--- src/rtl/spatz_vlsu_load_packer.sv ---
// -----------------------------------------------------------------------------
// spatz_vlsu_load_packer
//
// Load write-back stage that sits directly behind the VLSU memory-result
// interface. For one vector load command it collects ELEN-bit result words,
// packs them into VRF_WIDTH-bit lines (lane 0 in the LSBs), and issues one
// VRF write per line with byte enables. Each write is held until the VRF
// acknowledges it. When the last line has been written, done_o pulses for one
// cycle so the VLSU can retire the load.
//
// Filling and writing never overlap. A line therefore costs LANES accept
// cycles plus at least one write cycle.
//
// Ports
//   clk_i, rst_ni          clock (rising edge), asynchronous active-low reset
//   cmd_valid_i/ready_o    command handshake; cmd_ready_o is high only in IDLE
//   cmd_vd_i               first destination VRF line
//   cmd_vl_i               number of ELEN-bit elements to write back
//   mem_result_valid_i     result word valid (upstream holds it until accepted)
//   mem_result_ready_o     result word accepted when high with valid
//   mem_result_rdata_i     result word
//   vrf_we_o               VRF write request, held until vrf_wvalid_i
//   vrf_waddr_o            VRF line address, vd + line index (wraps)
//   vrf_wdata_o            packed line, unfilled lanes are zero
//   vrf_wbe_o              byte enables of the filled lanes
//   vrf_wvalid_i           VRF accepted the write this cycle
//   done_o                 one-cycle pulse once the command is written back
// -----------------------------------------------------------------------------
module spatz_vlsu_load_packer #(
   parameter int unsigned ELEN        = 32,
   parameter int unsigned VRF_WIDTH   = 128,
   parameter int unsigned VREG_ADDR_W = 5,
   parameter int unsigned VL_W        = 16
) (
   input  logic                     clk_i,
   input  logic                     rst_ni,

   input  logic                     cmd_valid_i,
   output logic                     cmd_ready_o,
   input  logic [VREG_ADDR_W-1:0]   cmd_vd_i,
   input  logic [VL_W-1:0]          cmd_vl_i,

   input  logic                     mem_result_valid_i,
   output logic                     mem_result_ready_o,
   input  logic [ELEN-1:0]          mem_result_rdata_i,

   output logic [VREG_ADDR_W-1:0]   vrf_waddr_o,
   output logic [VRF_WIDTH-1:0]     vrf_wdata_o,
   output logic                     vrf_we_o,
   output logic [VRF_WIDTH/8-1:0]   vrf_wbe_o,
   input  logic                     vrf_wvalid_i,

   output logic                     done_o
);

   localparam int unsigned LANES      = VRF_WIDTH / ELEN;
   localparam int unsigned LANE_BYTES = ELEN / 8;
   localparam int unsigned VRF_BYTES  = VRF_WIDTH / 8;
   localparam int unsigned LANE_CNT_W = $clog2(LANES + 1);

   localparam logic [LANE_CNT_W-1:0] LAST_LANE = LANE_CNT_W'(LANES - 1);

   typedef enum logic [1:0] {
      IDLE,
      FILL,
      WRITE,
      DONE
   } state_e;

   state_e                    state_q;
   state_e                    state_d;

   logic [VREG_ADDR_W-1:0]    vd_q;
   logic [VREG_ADDR_W-1:0]    line_cnt_q;
   logic [VL_W-1:0]           remaining_q;
   logic [LANE_CNT_W-1:0]     lane_cnt_q;
   logic [VRF_WIDTH-1:0]      buffer_q;
   logic [VRF_BYTES-1:0]      be_q;

   logic                      cmd_hs;
   logic                      result_hs;
   logic                      write_hs;
   logic                      line_full;
   logic                      last_word;

   // Handshakes are qualified by state so that stray valids (for example
   // vrf_wvalid_i outside WRITE) have no effect on the datapath.
   assign cmd_hs    = (state_q == IDLE)  && cmd_valid_i;
   assign result_hs = (state_q == FILL)  && mem_result_valid_i;
   assign write_hs  = (state_q == WRITE) && vrf_wvalid_i;

   // A line closes either when its last lane is taken or when the command
   // runs out of elements, whichever comes first.
   assign line_full = (lane_cnt_q == LAST_LANE);
   assign last_word = (remaining_q == VL_W'(1));

   // State register.
   always_ff @(posedge clk_i or negedge rst_ni) begin
      if (!rst_ni) begin
         state_q <= IDLE;
      end else begin
         state_q <= state_d;
      end
   end

   // Next-state logic and all outputs. Outputs depend on the state only, so
   // the write request and its address/data/enables are stable for as long as
   // the VRF keeps vrf_wvalid_i low.
   always_comb begin
      state_d            = state_q;
      cmd_ready_o        = 1'b0;
      mem_result_ready_o = 1'b0;
      vrf_we_o           = 1'b0;
      vrf_waddr_o        = '0;
      vrf_wdata_o        = '0;
      vrf_wbe_o          = '0;
      done_o             = 1'b0;

      case (state_q)
         IDLE: begin
            cmd_ready_o = 1'b1;
            if (cmd_valid_i) begin
               if (cmd_vl_i == '0) begin
                  state_d = DONE;
               end else begin
                  state_d = FILL;
               end
            end
         end

         FILL: begin
            mem_result_ready_o = 1'b1;
            if (mem_result_valid_i && (line_full || last_word)) begin
               state_d = WRITE;
            end
         end

         WRITE: begin
            vrf_we_o    = 1'b1;
            vrf_waddr_o = vd_q + line_cnt_q;
            vrf_wdata_o = buffer_q;
            vrf_wbe_o   = be_q;
            if (vrf_wvalid_i) begin
               if (remaining_q == '0) begin
                  state_d = DONE;
               end else begin
                  state_d = FILL;
               end
            end
         end

         DONE: begin
            done_o  = 1'b1;
            state_d = IDLE;
         end

         default: begin
            state_d = IDLE;
         end
      endcase
   end

   // Command bookkeeping: destination base, elements still to be accepted and
   // the index of the line currently being built. remaining_q cannot
   // underflow because FILL is left as soon as it reaches zero.
   always_ff @(posedge clk_i or negedge rst_ni) begin
      if (!rst_ni) begin
         vd_q        <= '0;
         remaining_q <= '0;
         line_cnt_q  <= '0;
      end else begin
         if (cmd_hs) begin
            vd_q        <= cmd_vd_i;
            remaining_q <= cmd_vl_i;
            line_cnt_q  <= '0;
         end
         if (result_hs) begin
            remaining_q <= remaining_q - VL_W'(1);
         end
         if (write_hs) begin
            line_cnt_q <= line_cnt_q + VREG_ADDR_W'(1);
         end
      end
   end

   // Line buffer, byte enables and lane pointer. The buffer is cleared on
   // every new command and after every acknowledged write, which is what makes
   // unfilled tail lanes read as zero.
   always_ff @(posedge clk_i or negedge rst_ni) begin
      if (!rst_ni) begin
         buffer_q   <= '0;
         be_q       <= '0;
         lane_cnt_q <= '0;
      end else begin
         if (cmd_hs || write_hs) begin
            buffer_q   <= '0;
            be_q       <= '0;
            lane_cnt_q <= '0;
         end else if (result_hs) begin
            for (int k = 0; k < LANES; k++) begin
               if (lane_cnt_q == LANE_CNT_W'(k)) begin
                  buffer_q[k*ELEN +: ELEN]         <= mem_result_rdata_i;
                  be_q[k*LANE_BYTES +: LANE_BYTES] <= '1;
               end
            end
            lane_cnt_q <= lane_cnt_q + LANE_CNT_W'(1);
         end
      end
   end

endmodule
--- config.mk ---
export PLATFORM = ihp-sg13g2
export DESIGN_NAME = spatz_vlsu_load_packer
export DESIGN_NICKNAME = d
export VERILOG_FILES = /design/src/rtl/spatz_vlsu_load_packer.sv
export SDC_FILE = /design/constraint.sdc
export NUM_CORES = 1
export LEC_CHECK = 0
export BUFFER_PORTS_ARGS = -buffer_cell sg13g2_buf_2
export CORE_MARGIN = 25
export CORE_UTILIZATION = 40
export CTS_BUF_LIST = sg13g2_buf_8
export DETAILED_ROUTE_END_ITERATION = 10
export MAX_ROUTING_LAYER = Metal4
export PLACE_DENSITY = 0.68
export SYNTH_ARGS = -nofsm -noshare
export SYNTH_HDL_FRONTEND = slang
export SYNTH_SLANG_ARGS = --single-unit
export TNS_END_PERCENT = 1
--- constraint.sdc ---
create_clock -name clk_i -period 1.3 [get_ports clk_i]
set_input_delay 0.13 -clock clk_i [delete_from_list [all_inputs] [get_ports clk_i]]
set_output_delay 0.13 -clock clk_i [all_outputs]
set_load 0.01 [all_outputs]
# After elaboration in Yosys (flattened, before gate mapping)
# Index checks and enable logic that the tools add are counted.
# W data, S select, Z words.
dict set report word_totals {
  reg_bits 175
  out_inout_bits 153
  wordCells 80
}
dict set report classes {
  add_sub_neg 4
  n_eq_ne 10
  muxes 31
  reduce_logical 22
}
# cell count
set ops {}
lappend ops {{$mux W128} 3}
lappend ops {{$mux W32} 4}
lappend ops {{$mux W16} 5}
lappend ops {{$logic_not A16 Y1} 2}
lappend ops {{$eq A16 B1 Y1 const B} 1}
lappend ops {{$mux W4} 4}
lappend ops {{$sub A16 B1 Y16 const B} 1}
lappend ops {{$mux W5} 3}
lappend ops {{$reduce_bool A2 Y1} 7}
lappend ops {{$mux W2} 5}
lappend ops {{$pmux W2 S4} 1}
lappend ops {{$reduce_and A2 Y1} 4}
lappend ops {{$eq A3 B2 Y1 const B} 2}
lappend ops {{$mux W3} 2}
lappend ops {{$add A5 B1 Y5 const B} 1}
lappend ops {{$add A5 B5 Y5} 1}
lappend ops {{$eq A2 B2 Y1 const B} 2}
lappend ops {{$logic_and A1 B1 Y1} 4}
lappend ops {{$mux W1} 4}
lappend ops {{$ne A2 B2 Y1 const B} 2}
lappend ops {{$add A3 B1 Y3 const B} 1}
lappend ops {{$eq A3 B1 Y1 const B} 1}
lappend ops {{$logic_not A3 Y1} 1}
lappend ops {{$reduce_and A3 Y1} 1}
lappend ops {{other kinds (4)} 5}

# Logic depth before layout (Yosys ltp)
# Gate-level depths: netlist of run 1.
dict set report depth {
  ltp_word 5
  mapped_depth 10
  depth_no_buf 6
}

# Worst setup path after synthesis of run 1
# OpenSTA, ideal clock, no wires.
dict set report synth_timing {
  kind {register to register}
  startpoint {register state_q[1]}
  endpoint {register buffer_q[100]}
  setup_time_ns 0.127
  arrival_time_ns 1.021
  t_required_ns 1.173
  setup_slack_ns 0.152
  stages_incl_launch_ff 11
  path_cell_list {dfrbpq_1 buf_8 nand3b_1 buf_4 or2_1 buf_2 nor2_2 buf_4 buf_2 nand2_1 o21ai_1}
}
dict set report synth_between {
  elab_chain_cells 5
}
# item line_no
set synth_rtl {}
lappend synth_rtl {{start: declaration} 70} ;# state_e state_q;
lappend synth_rtl {{start signal: assignment} 102} ;# state_q <= state_d;
lappend synth_rtl {{$eq A2 B2 Y1 or $logic_not A2 Y1 (tied branches)} {90, 88}}
lappend synth_rtl {{$logic_and A1 B1 Y1 (on tied branches)} {90, 88}}
lappend synth_rtl {{$logic_or A1 B1 Y1} 195} ;# if (cmd_hs || write_hs) begin
lappend synth_rtl {{$reduce_bool A2 Y1 (no source line)} -}
lappend synth_rtl {{$reduce_and A2 Y1 (no source line)} -}
lappend synth_rtl {{end signal: indexed assignment} 202} ;# buffer_q[k*ELEN +: ELEN] <= mem_result_rdata_i;
lappend synth_rtl {{end: declaration} 77} ;# logic [VRF_WIDTH-1:0] buffer_q;
# Parallel ways exist; a longest one is shown, timed or not.
# A chain may end at the register's enable or synchronous reset.

# Worst setup path after layout of run 1
dict set report layout_timing {
  startpoint {register vd_q[0]}
  endpoint {output port vrf_waddr_o[4]}
}
dict set report layout_between {
  elab_chain_cells 2
}
# item line_no
set layout_rtl {}
lappend layout_rtl {{start: declaration} 73} ;# logic [VREG_ADDR_W-1:0] vd_q;
lappend layout_rtl {{start signal: assignment} 173} ;# vd_q <= cmd_vd_i;
lappend layout_rtl {{$add A5 B5 Y5} 140} ;# vrf_waddr_o = vd_q + line_cnt_q;
lappend layout_rtl {{$mux W5} 119} ;# case (state_q)
lappend layout_rtl {{end: declaration} 47} ;# output logic [VREG_ADDR_W-1:0] vrf_waddr_o,
# No other way between the ends.

==> impl_metrics.env, run 1 <==
export IMPL_cp_cell_sequence="a21o_1 > a221oi_1 > o21ai_1 > and3_1 > nor3_2 > buf_2"
export IMPL_grt_pass1_wl_um=56180
export IMPL_cts_root_buf="buf_8"
export IMPL_hold_ws_ns=0.01780
export IMPL_path_delay_family="compound AO/OA/AOI/OAI gates"
export IMPL_rsz0062_at_grt="yes"
export IMPL_synth_nets=1028
export IMPL_dr_first_iter_drc_count=340
export IMPL_hold_viol=0
export IMPL_crit_path_max_incr_delay_ns=0.20
export IMPL_numCtsBuffers=49
export IMPL_dieHeight_um=243.0
export IMPL_cts_clk_slew_worst_paths_ns=0.03
export IMPL_power_total_mw=18.06
export IMPL_vias=7536
export IMPL_grt_usage_pct=11.48
export IMPL_clock_skew_ns=0.009894
export IMPL_placed_cells=1236
export IMPL_p_leak_nw=1196
export IMPL_syn2layout_area_growth_pct=29.95
export IMPL_place_port_buffers=210
export IMPL_design_area_um2=19360
export IMPL_drt_wl_total_um=37560
export IMPL_rows=50
export IMPL_path_buf_inv=1
export IMPL_synth_cell_types=33
export IMPL_vdd_drop_max_uv=26140
export IMPL_required_ns=1.17
export IMPL_max_freq_ghz=0.7340
export IMPL_io_pins=211
export IMPL_setup_viol=2
export IMPL_drv_cap=0
export IMPL_dieWidth_um=243.0
export IMPL_diodes=0
export IMPL_ant_nets=0
export IMPL_status="complete, but fails checks"
export IMPL_setup_tns_ns=-0.07282
export IMPL_synth_cells=970
export IMPL_worst_slew_pin_slew_ns=0.4541
export IMPL_fillCellCount=2057
export IMPL_critical_path_arrival_ns=1.23
export IMPL_pre_cts_ws_ns=-0.09781
export IMPL_clock_path_buffers=3
export IMPL_start_util_pct=40.95
export IMPL_slowest_stage="a221oi_1"
export IMPL_ys_warnings_count=1
export IMPL_die_area_um2=59040
export IMPL_drc=0
export IMPL_syn_cell_area_um2=14900
export IMPL_grt_max_degree=17
export IMPL_final_cells=1313
export IMPL_viasPerCell=5.740
export IMPL_post_dp_cell_area_um2=17540
export IMPL_crit_fanout=4
export IMPL_clock_latency_ns=0.31
export IMPL_slew_headroom_pct=81.89
export IMPL_final_core_util_pct=53.21
export IMPL_ys_seq_elements=163
export IMPL_drive_above_1_share_pct=26.88
export IMPL_fin_crit_sh_pct=104.8
export IMPL_yosysSeqAreaShare_pct=53.61
export IMPL_fin_crit_ns=1.362
export IMPL_dp_hpwl_um=29850
export IMPL_gp_congestion=0.6937
export IMPL_slew_viol_final=0
export IMPL_core_um2=36380
export IMPL_violations="max-fanout violations, negative setup slack"
export IMPL_layout_nets=1370
export IMPL_holdCritPathClass="input pin to register"
export IMPL_taps=0
export IMPL_antenna_found_initial=0
export IMPL_p_per_area_nw_per_um2=932.9
export IMPL_cts_tree="done"
export IMPL_cts_sinks=163
export IMPL_critPathKind="register to output pin"
export IMPL_synth_avg_cell_area_um2=15.36
export IMPL_cts_htree_levels=5
export IMPL_start_kind="register"
export IMPL_drv_fanout=1
export IMPL_finalWorstSetupSlack_ns=-0.06242
export IMPL_grt_overflow=0
export IMPL_endpoint_kind="output pin"
export IMPL_post_drt_wl_per_cell_um=28.60
export IMPL_grt_pass1_vias=7926
export IMPL_drt_pass1_iterations=6
[synthesized netlist by cell type (all sizes together)]
cell	number	area share, %
nand2	271	13
dfrbpq	163	54
and2	133	8.1
a21oi	110	6.7
buf	88	4.9
o21ai	57	3.5
nor2	31	1.5
inv	28	1.0
nor3	15	1.0
a221oi	10	0.97
nor4	8	0.80
xnor2	8	0.78
mux2	7	0.85
nand2b	6	0.40
nand3	6	0.37
nor2b	6	0.37
a22oi	4	0.29
a21o	3	0.26
and3	3	0.26
or2	3	0.18
and4	2	0.19
nand3b	2	0.17
or3	2	0.17
or4	2	0.19
xor2	2	0.19
[power by group]
group / internal, mW / switching (mW)
registers: 9.02 / 0.733
logic: 1.88 / 2.14
clock network: 2.76 / 1.53
total: 13.7 / 4.39
[area by class of cell]
| cell class | count | area (µm²) | share of cell area [%] |
|---|---|---|---|
| Sequential cell | 163 | 7994 | 41.30 |
| Multi-Input combinational cell | 691 | 6047 | 31.24 |
| Timing Repair Buffer | 379 | 3990 | 20.61 |
| Clock buffer | 49 | 1156 | 5.971 |
| Inverter | 28 | 154.2 | 0.7967 |
| Clock inverter | 3 | 16.33 | 0.08436 |
[cell families after synthesis]
group                  Yosys count  share of synthesized area, %
buffers and inverters          116                         5.883
XOR/XNOR                        10                        0.9744
AND/OR/NAND/NOR                490                         26.96
flip-flops                     163                         53.61
AO/OA/AOI/OAI                  184                         11.73
multiplexers                     7                        0.8526
[metal layers]
layer | share of wire (%) | wire length [µm] | vias up | GRT usage, %
Metal1 | - | - | 3946 | -
Metal2 | 55 | 20570 | 3471 | 21.06
Metal3 | 43 | 16240 | 119 | 12.97
Metal4 | 2.0 | 755 | 0 | 0
Metal5 | 0 | 0 | - | -
[flip-flops by register name (all words and copies together), names as in the netlist]
| name | count |
|---|---|
| be_q | 4 |
| buffer_q | 128 |
| lane_cnt_q | 3 |
| line_cnt_q | 5 |
| remaining_q | 16 |
| state_q | 2 |
| vd_q | 5 |
[path summary, 6_finish.rpt]
check / depth (start not counted) / to / slack [ns] / from
max in group asynchronous: 4 / buffer_q[104] / 0.72 / rst_ni
max reg2reg: 8 / buffer_q[118] / 0.07 / state_q[1]
min: 3 / remaining_q[15] / 0.02 / cmd_vl_i[15]
min reg2reg: 2 / buffer_q[106] / 0.29 / buffer_q[106]
max: 6 / vrf_waddr_o[4] / -0.06 / vd_q[0]
min in group asynchronous: 1 / buffer_q[116] / 0.07 / rst_ni
[repair_timing]
action | 4_1_cts | 5_1_grt
hold buffers | 10 | 11
gates resized for setup | 29 | 27
setup buffers | 4 | 0
hold endpoints to repair | 18 | 11
setup endpoints to repair | 143 | 177
pin swaps | 6 | 0
[worst register-to-register path, stage delays in order, from the launching register on]
cell and delay, ns:
dfrbpq_2 0.21, nand3b_1 0.14, or2_2 0.19, nor2_2 0.15, buf_8 0.13, buf_8 0.08
buf_8 0.08, nand2_1 0.07, o21ai_1 0.04
[cell usage in the layout (no fill, tap or decap), types with 21 or more instances in the layout]
cell type	synthesis	routed
buf_2	21	244
nor2_1	30	30
buf_8	2	78
and2_1	133	133
a21oi_1	109	109
buf_1	63	71
dfrbpq_1	163	158
o21ai_1	57	57
inv_1	28	30
dlygate4sd3_1	0	21
nand2_1	271	271
No activity file was read; power rests on OpenSTA's default activity.
==> inputs of run 2 (changes only) <==
- CORE_ASPECT_RATIO: default -> 1.2
==> impl_metrics.env, run 2 (same netlist as run 1, synthesis figures left out) <==
export IMPL_crit_fanout=3
export IMPL_violations="max-fanout violations, negative setup slack"
export IMPL_slew_viol_final=0
export IMPL_final_cells=1331
export IMPL_dr_wl_metal4_um=885
export IMPL_finalWorstSetupSlack_ns=-0.1191
export IMPL_holdCritPathClass="input pin to register"
export IMPL_drt_metal2_wl_um=19710
export IMPL_dp_hpwl_um=29650
export IMPL_grt_overflow=0
export IMPL_largest_register="buffer_q"
export IMPL_critPathKind="register to output pin"
export IMPL_layout_nets=1388
export IMPL_grt_pass1_wl_um=56170
export IMPL_cts_root_buf="buf_8"
export IMPL_gp_congestion=0.7000
export IMPL_endpoint_kind="output pin"
export IMPL_max_freq_ghz=0.7047
export IMPL_critPathCapture="vrf_waddr_o[4]"
export IMPL_mostFrequentLayoutCells="268 x nand2_1, 254 x buf_2, 158 x dfrbpq_1"
export IMPL_drc=0
export IMPL_drv_fanout=1
export IMPL_taps=0
export IMPL_grt_max_degree=17
export IMPL_grt_pass1_vias=7919
export IMPL_top_regs="buffer_q (128), remaining_q (16)"
export IMPL_drt_wl_total_um=37420
export IMPL_diodes=0
export IMPL_fin_crit_ns=1.419
export IMPL_r2r_start="state_q[1]"
export IMPL_start_kind="register"
export IMPL_fillCellCount=2073
export IMPL_cts_sinks=163
export IMPL_dr_first_iter_drc_count=357
export IMPL_grt_usage_pct=11.48
export IMPL_p_leak_nw=1194
export IMPL_drive_above_1_share_pct=28.17
export IMPL_rsz0062_at_grt="yes"
export IMPL_dieHeight_um=261.4
export IMPL_wl_metal3_um=16820
export IMPL_clock_latency_ns=0.30
export IMPL_syn2layout_area_growth_pct=31.32
export IMPL_slew_headroom_pct=82.71
export IMPL_p_per_area_nw_per_um2=932.6
export IMPL_critical_path_arrival_ns=1.29
export IMPL_place_port_buffers=210
export IMPL_setup_viol=2
export IMPL_worst_slew_pin_slew_ns=0.4336
export IMPL_io_pins=211
export IMPL_dieWidth_um=226.2
export IMPL_cts_clk_slew_worst_paths_ns=0.03
export IMPL_reg2reg_to="buffer_q[21]"
export IMPL_final_core_util_pct=53.56
export IMPL_final_common_cell="nand2_1"
export IMPL_clock_path_buffers=3
export IMPL_drv_cap=0
export IMPL_viasPerCell=5.763
export IMPL_crit_start="vd_q[0]"
export IMPL_status="complete, but fails checks"
export IMPL_start_util_pct=40.78
export IMPL_hold_viol=0
export IMPL_core_um2=36520
export IMPL_post_drt_wl_per_cell_um=28.12
export IMPL_required_ns=1.17
export IMPL_rr_worst_depth=7
export IMPL_placed_cells=1247
export IMPL_ant_nets=0
export IMPL_numCtsBuffers=49
export IMPL_die_area_um2=59120
export IMPL_r2r_slack_ns=0.04
export IMPL_clock_skew_ns=0.005987
export IMPL_cts_tree="done"
export IMPL_vdd_drop_max_uv=10000
export IMPL_drt_pass1_iterations=5
export IMPL_vias=7670
export IMPL_largest_reg_flops=128
export IMPL_fin_crit_sh_pct=109.2
export IMPL_antenna_found_initial=0
export IMPL_cts_htree_levels=5
export IMPL_rows=55
==> run 2: changes by cell type in the layout (fill, tap and decap cells not counted), moves of 3 or more <==
cell	delta
nor2_2	+5
nand2_2	+3
and2_1	-3
nand2_1	-3
nor2_1	-5
buf_1	+14
buf_2	+10
dlygate4sd3_1	-3
buf_4	-3
and2_2	+3
==> run 2: critical path, stage by stage (launching register included) <==
cell      delay (ns)
dfrbpq_2        0.18
a21o_1          0.13
a221oi_1        0.16
buf_2           0.13
o21ai_1         0.08
and3_1          0.11
nor3_2          0.09
buf_2           0.11
==> run 2: layer usage <==
layer	track usage, %	part of all wire, %	up-vias
Metal3	13.12	45	116
Metal4	0.03678	2.4	0
Metal2	20.83	53	3571
Metal5	-	0	-
Metal1	-	-	3983
==> run 2: how the worst min path moves through the flow <==
stage / slack, ns / end / from / cells after the start
after floorplan: 0.23 / be_q[10] / rst_ni / 0
after global placement: 0.28 / buffer_q[120] / buffer_q[120] / 2
after detailed placement: 0.28 / buffer_q[120] / buffer_q[120] / 2
after CTS: 0.00008 / buffer_q[114] / mem_result_rdata_i[18] / 3
after global routing: 0.0003 / buffer_q[120] / mem_result_rdata_i[24] / 3
final: 0.02 / buffer_q[58] / mem_result_rdata_i[26] / 3
==> run 2: what timing repair did <==
| action | 4_1_cts | 5_1_grt |
|---|---|---|
| pin swaps | 6 | 9 |
| hold buffers | 16 | 2 |
| endpoints found under the hold margin | 16 | 2 |
| gates cloned | 0 | 0 |
| resized for setup | 35 | 38 |
| endpoints found under the setup margin | 148 | 207 |
| setup buffers | 11 | 3 |
==> run 2: stage by stage <==
stage / setup TNS [ns] / instance area [µm²] / hold WS [ns] / setup WS, ns / total power, mW
finish: -0.1388 / 19560 / 0.02480 / -0.1191 / 18.24
global route: -5.908 / 19560 / 0.0003269 / -0.2016 / 19.11
global placement: 0 / 17590 / 0.2815 / 0.04097 / 13.45
floorplan: 0 / 14900 / 0.2256 / 0.1521 / 11.85
CTS: -3.074 / 19260 / 0.00007716 / -0.1085 / 18.05
detailed placement: -0.02132 / 17590 / 0.2837 / -0.01158 / 13.57
==> run 2: layout make-up <==
type / count / area [µm²] / area share, %
sequential: 163 / 7994 / 40.87
multi-input combinational: 691 / 6104 / 31.20
timing repair buffer: 397 / 4133 / 21.13
clock buffer: 49 / 1156 / 5.909
inverter: 28 / 157.9 / 0.8070
clock inverter: 3 / 16.33 / 0.08348
==> run 2: power by group <==
part / switching, mW / internal (mW)
clock network: 1.50 / 2.76
logic: 2.23 / 2.01
registers: 0.716 / 9.02
total: 4.45 / 13.8
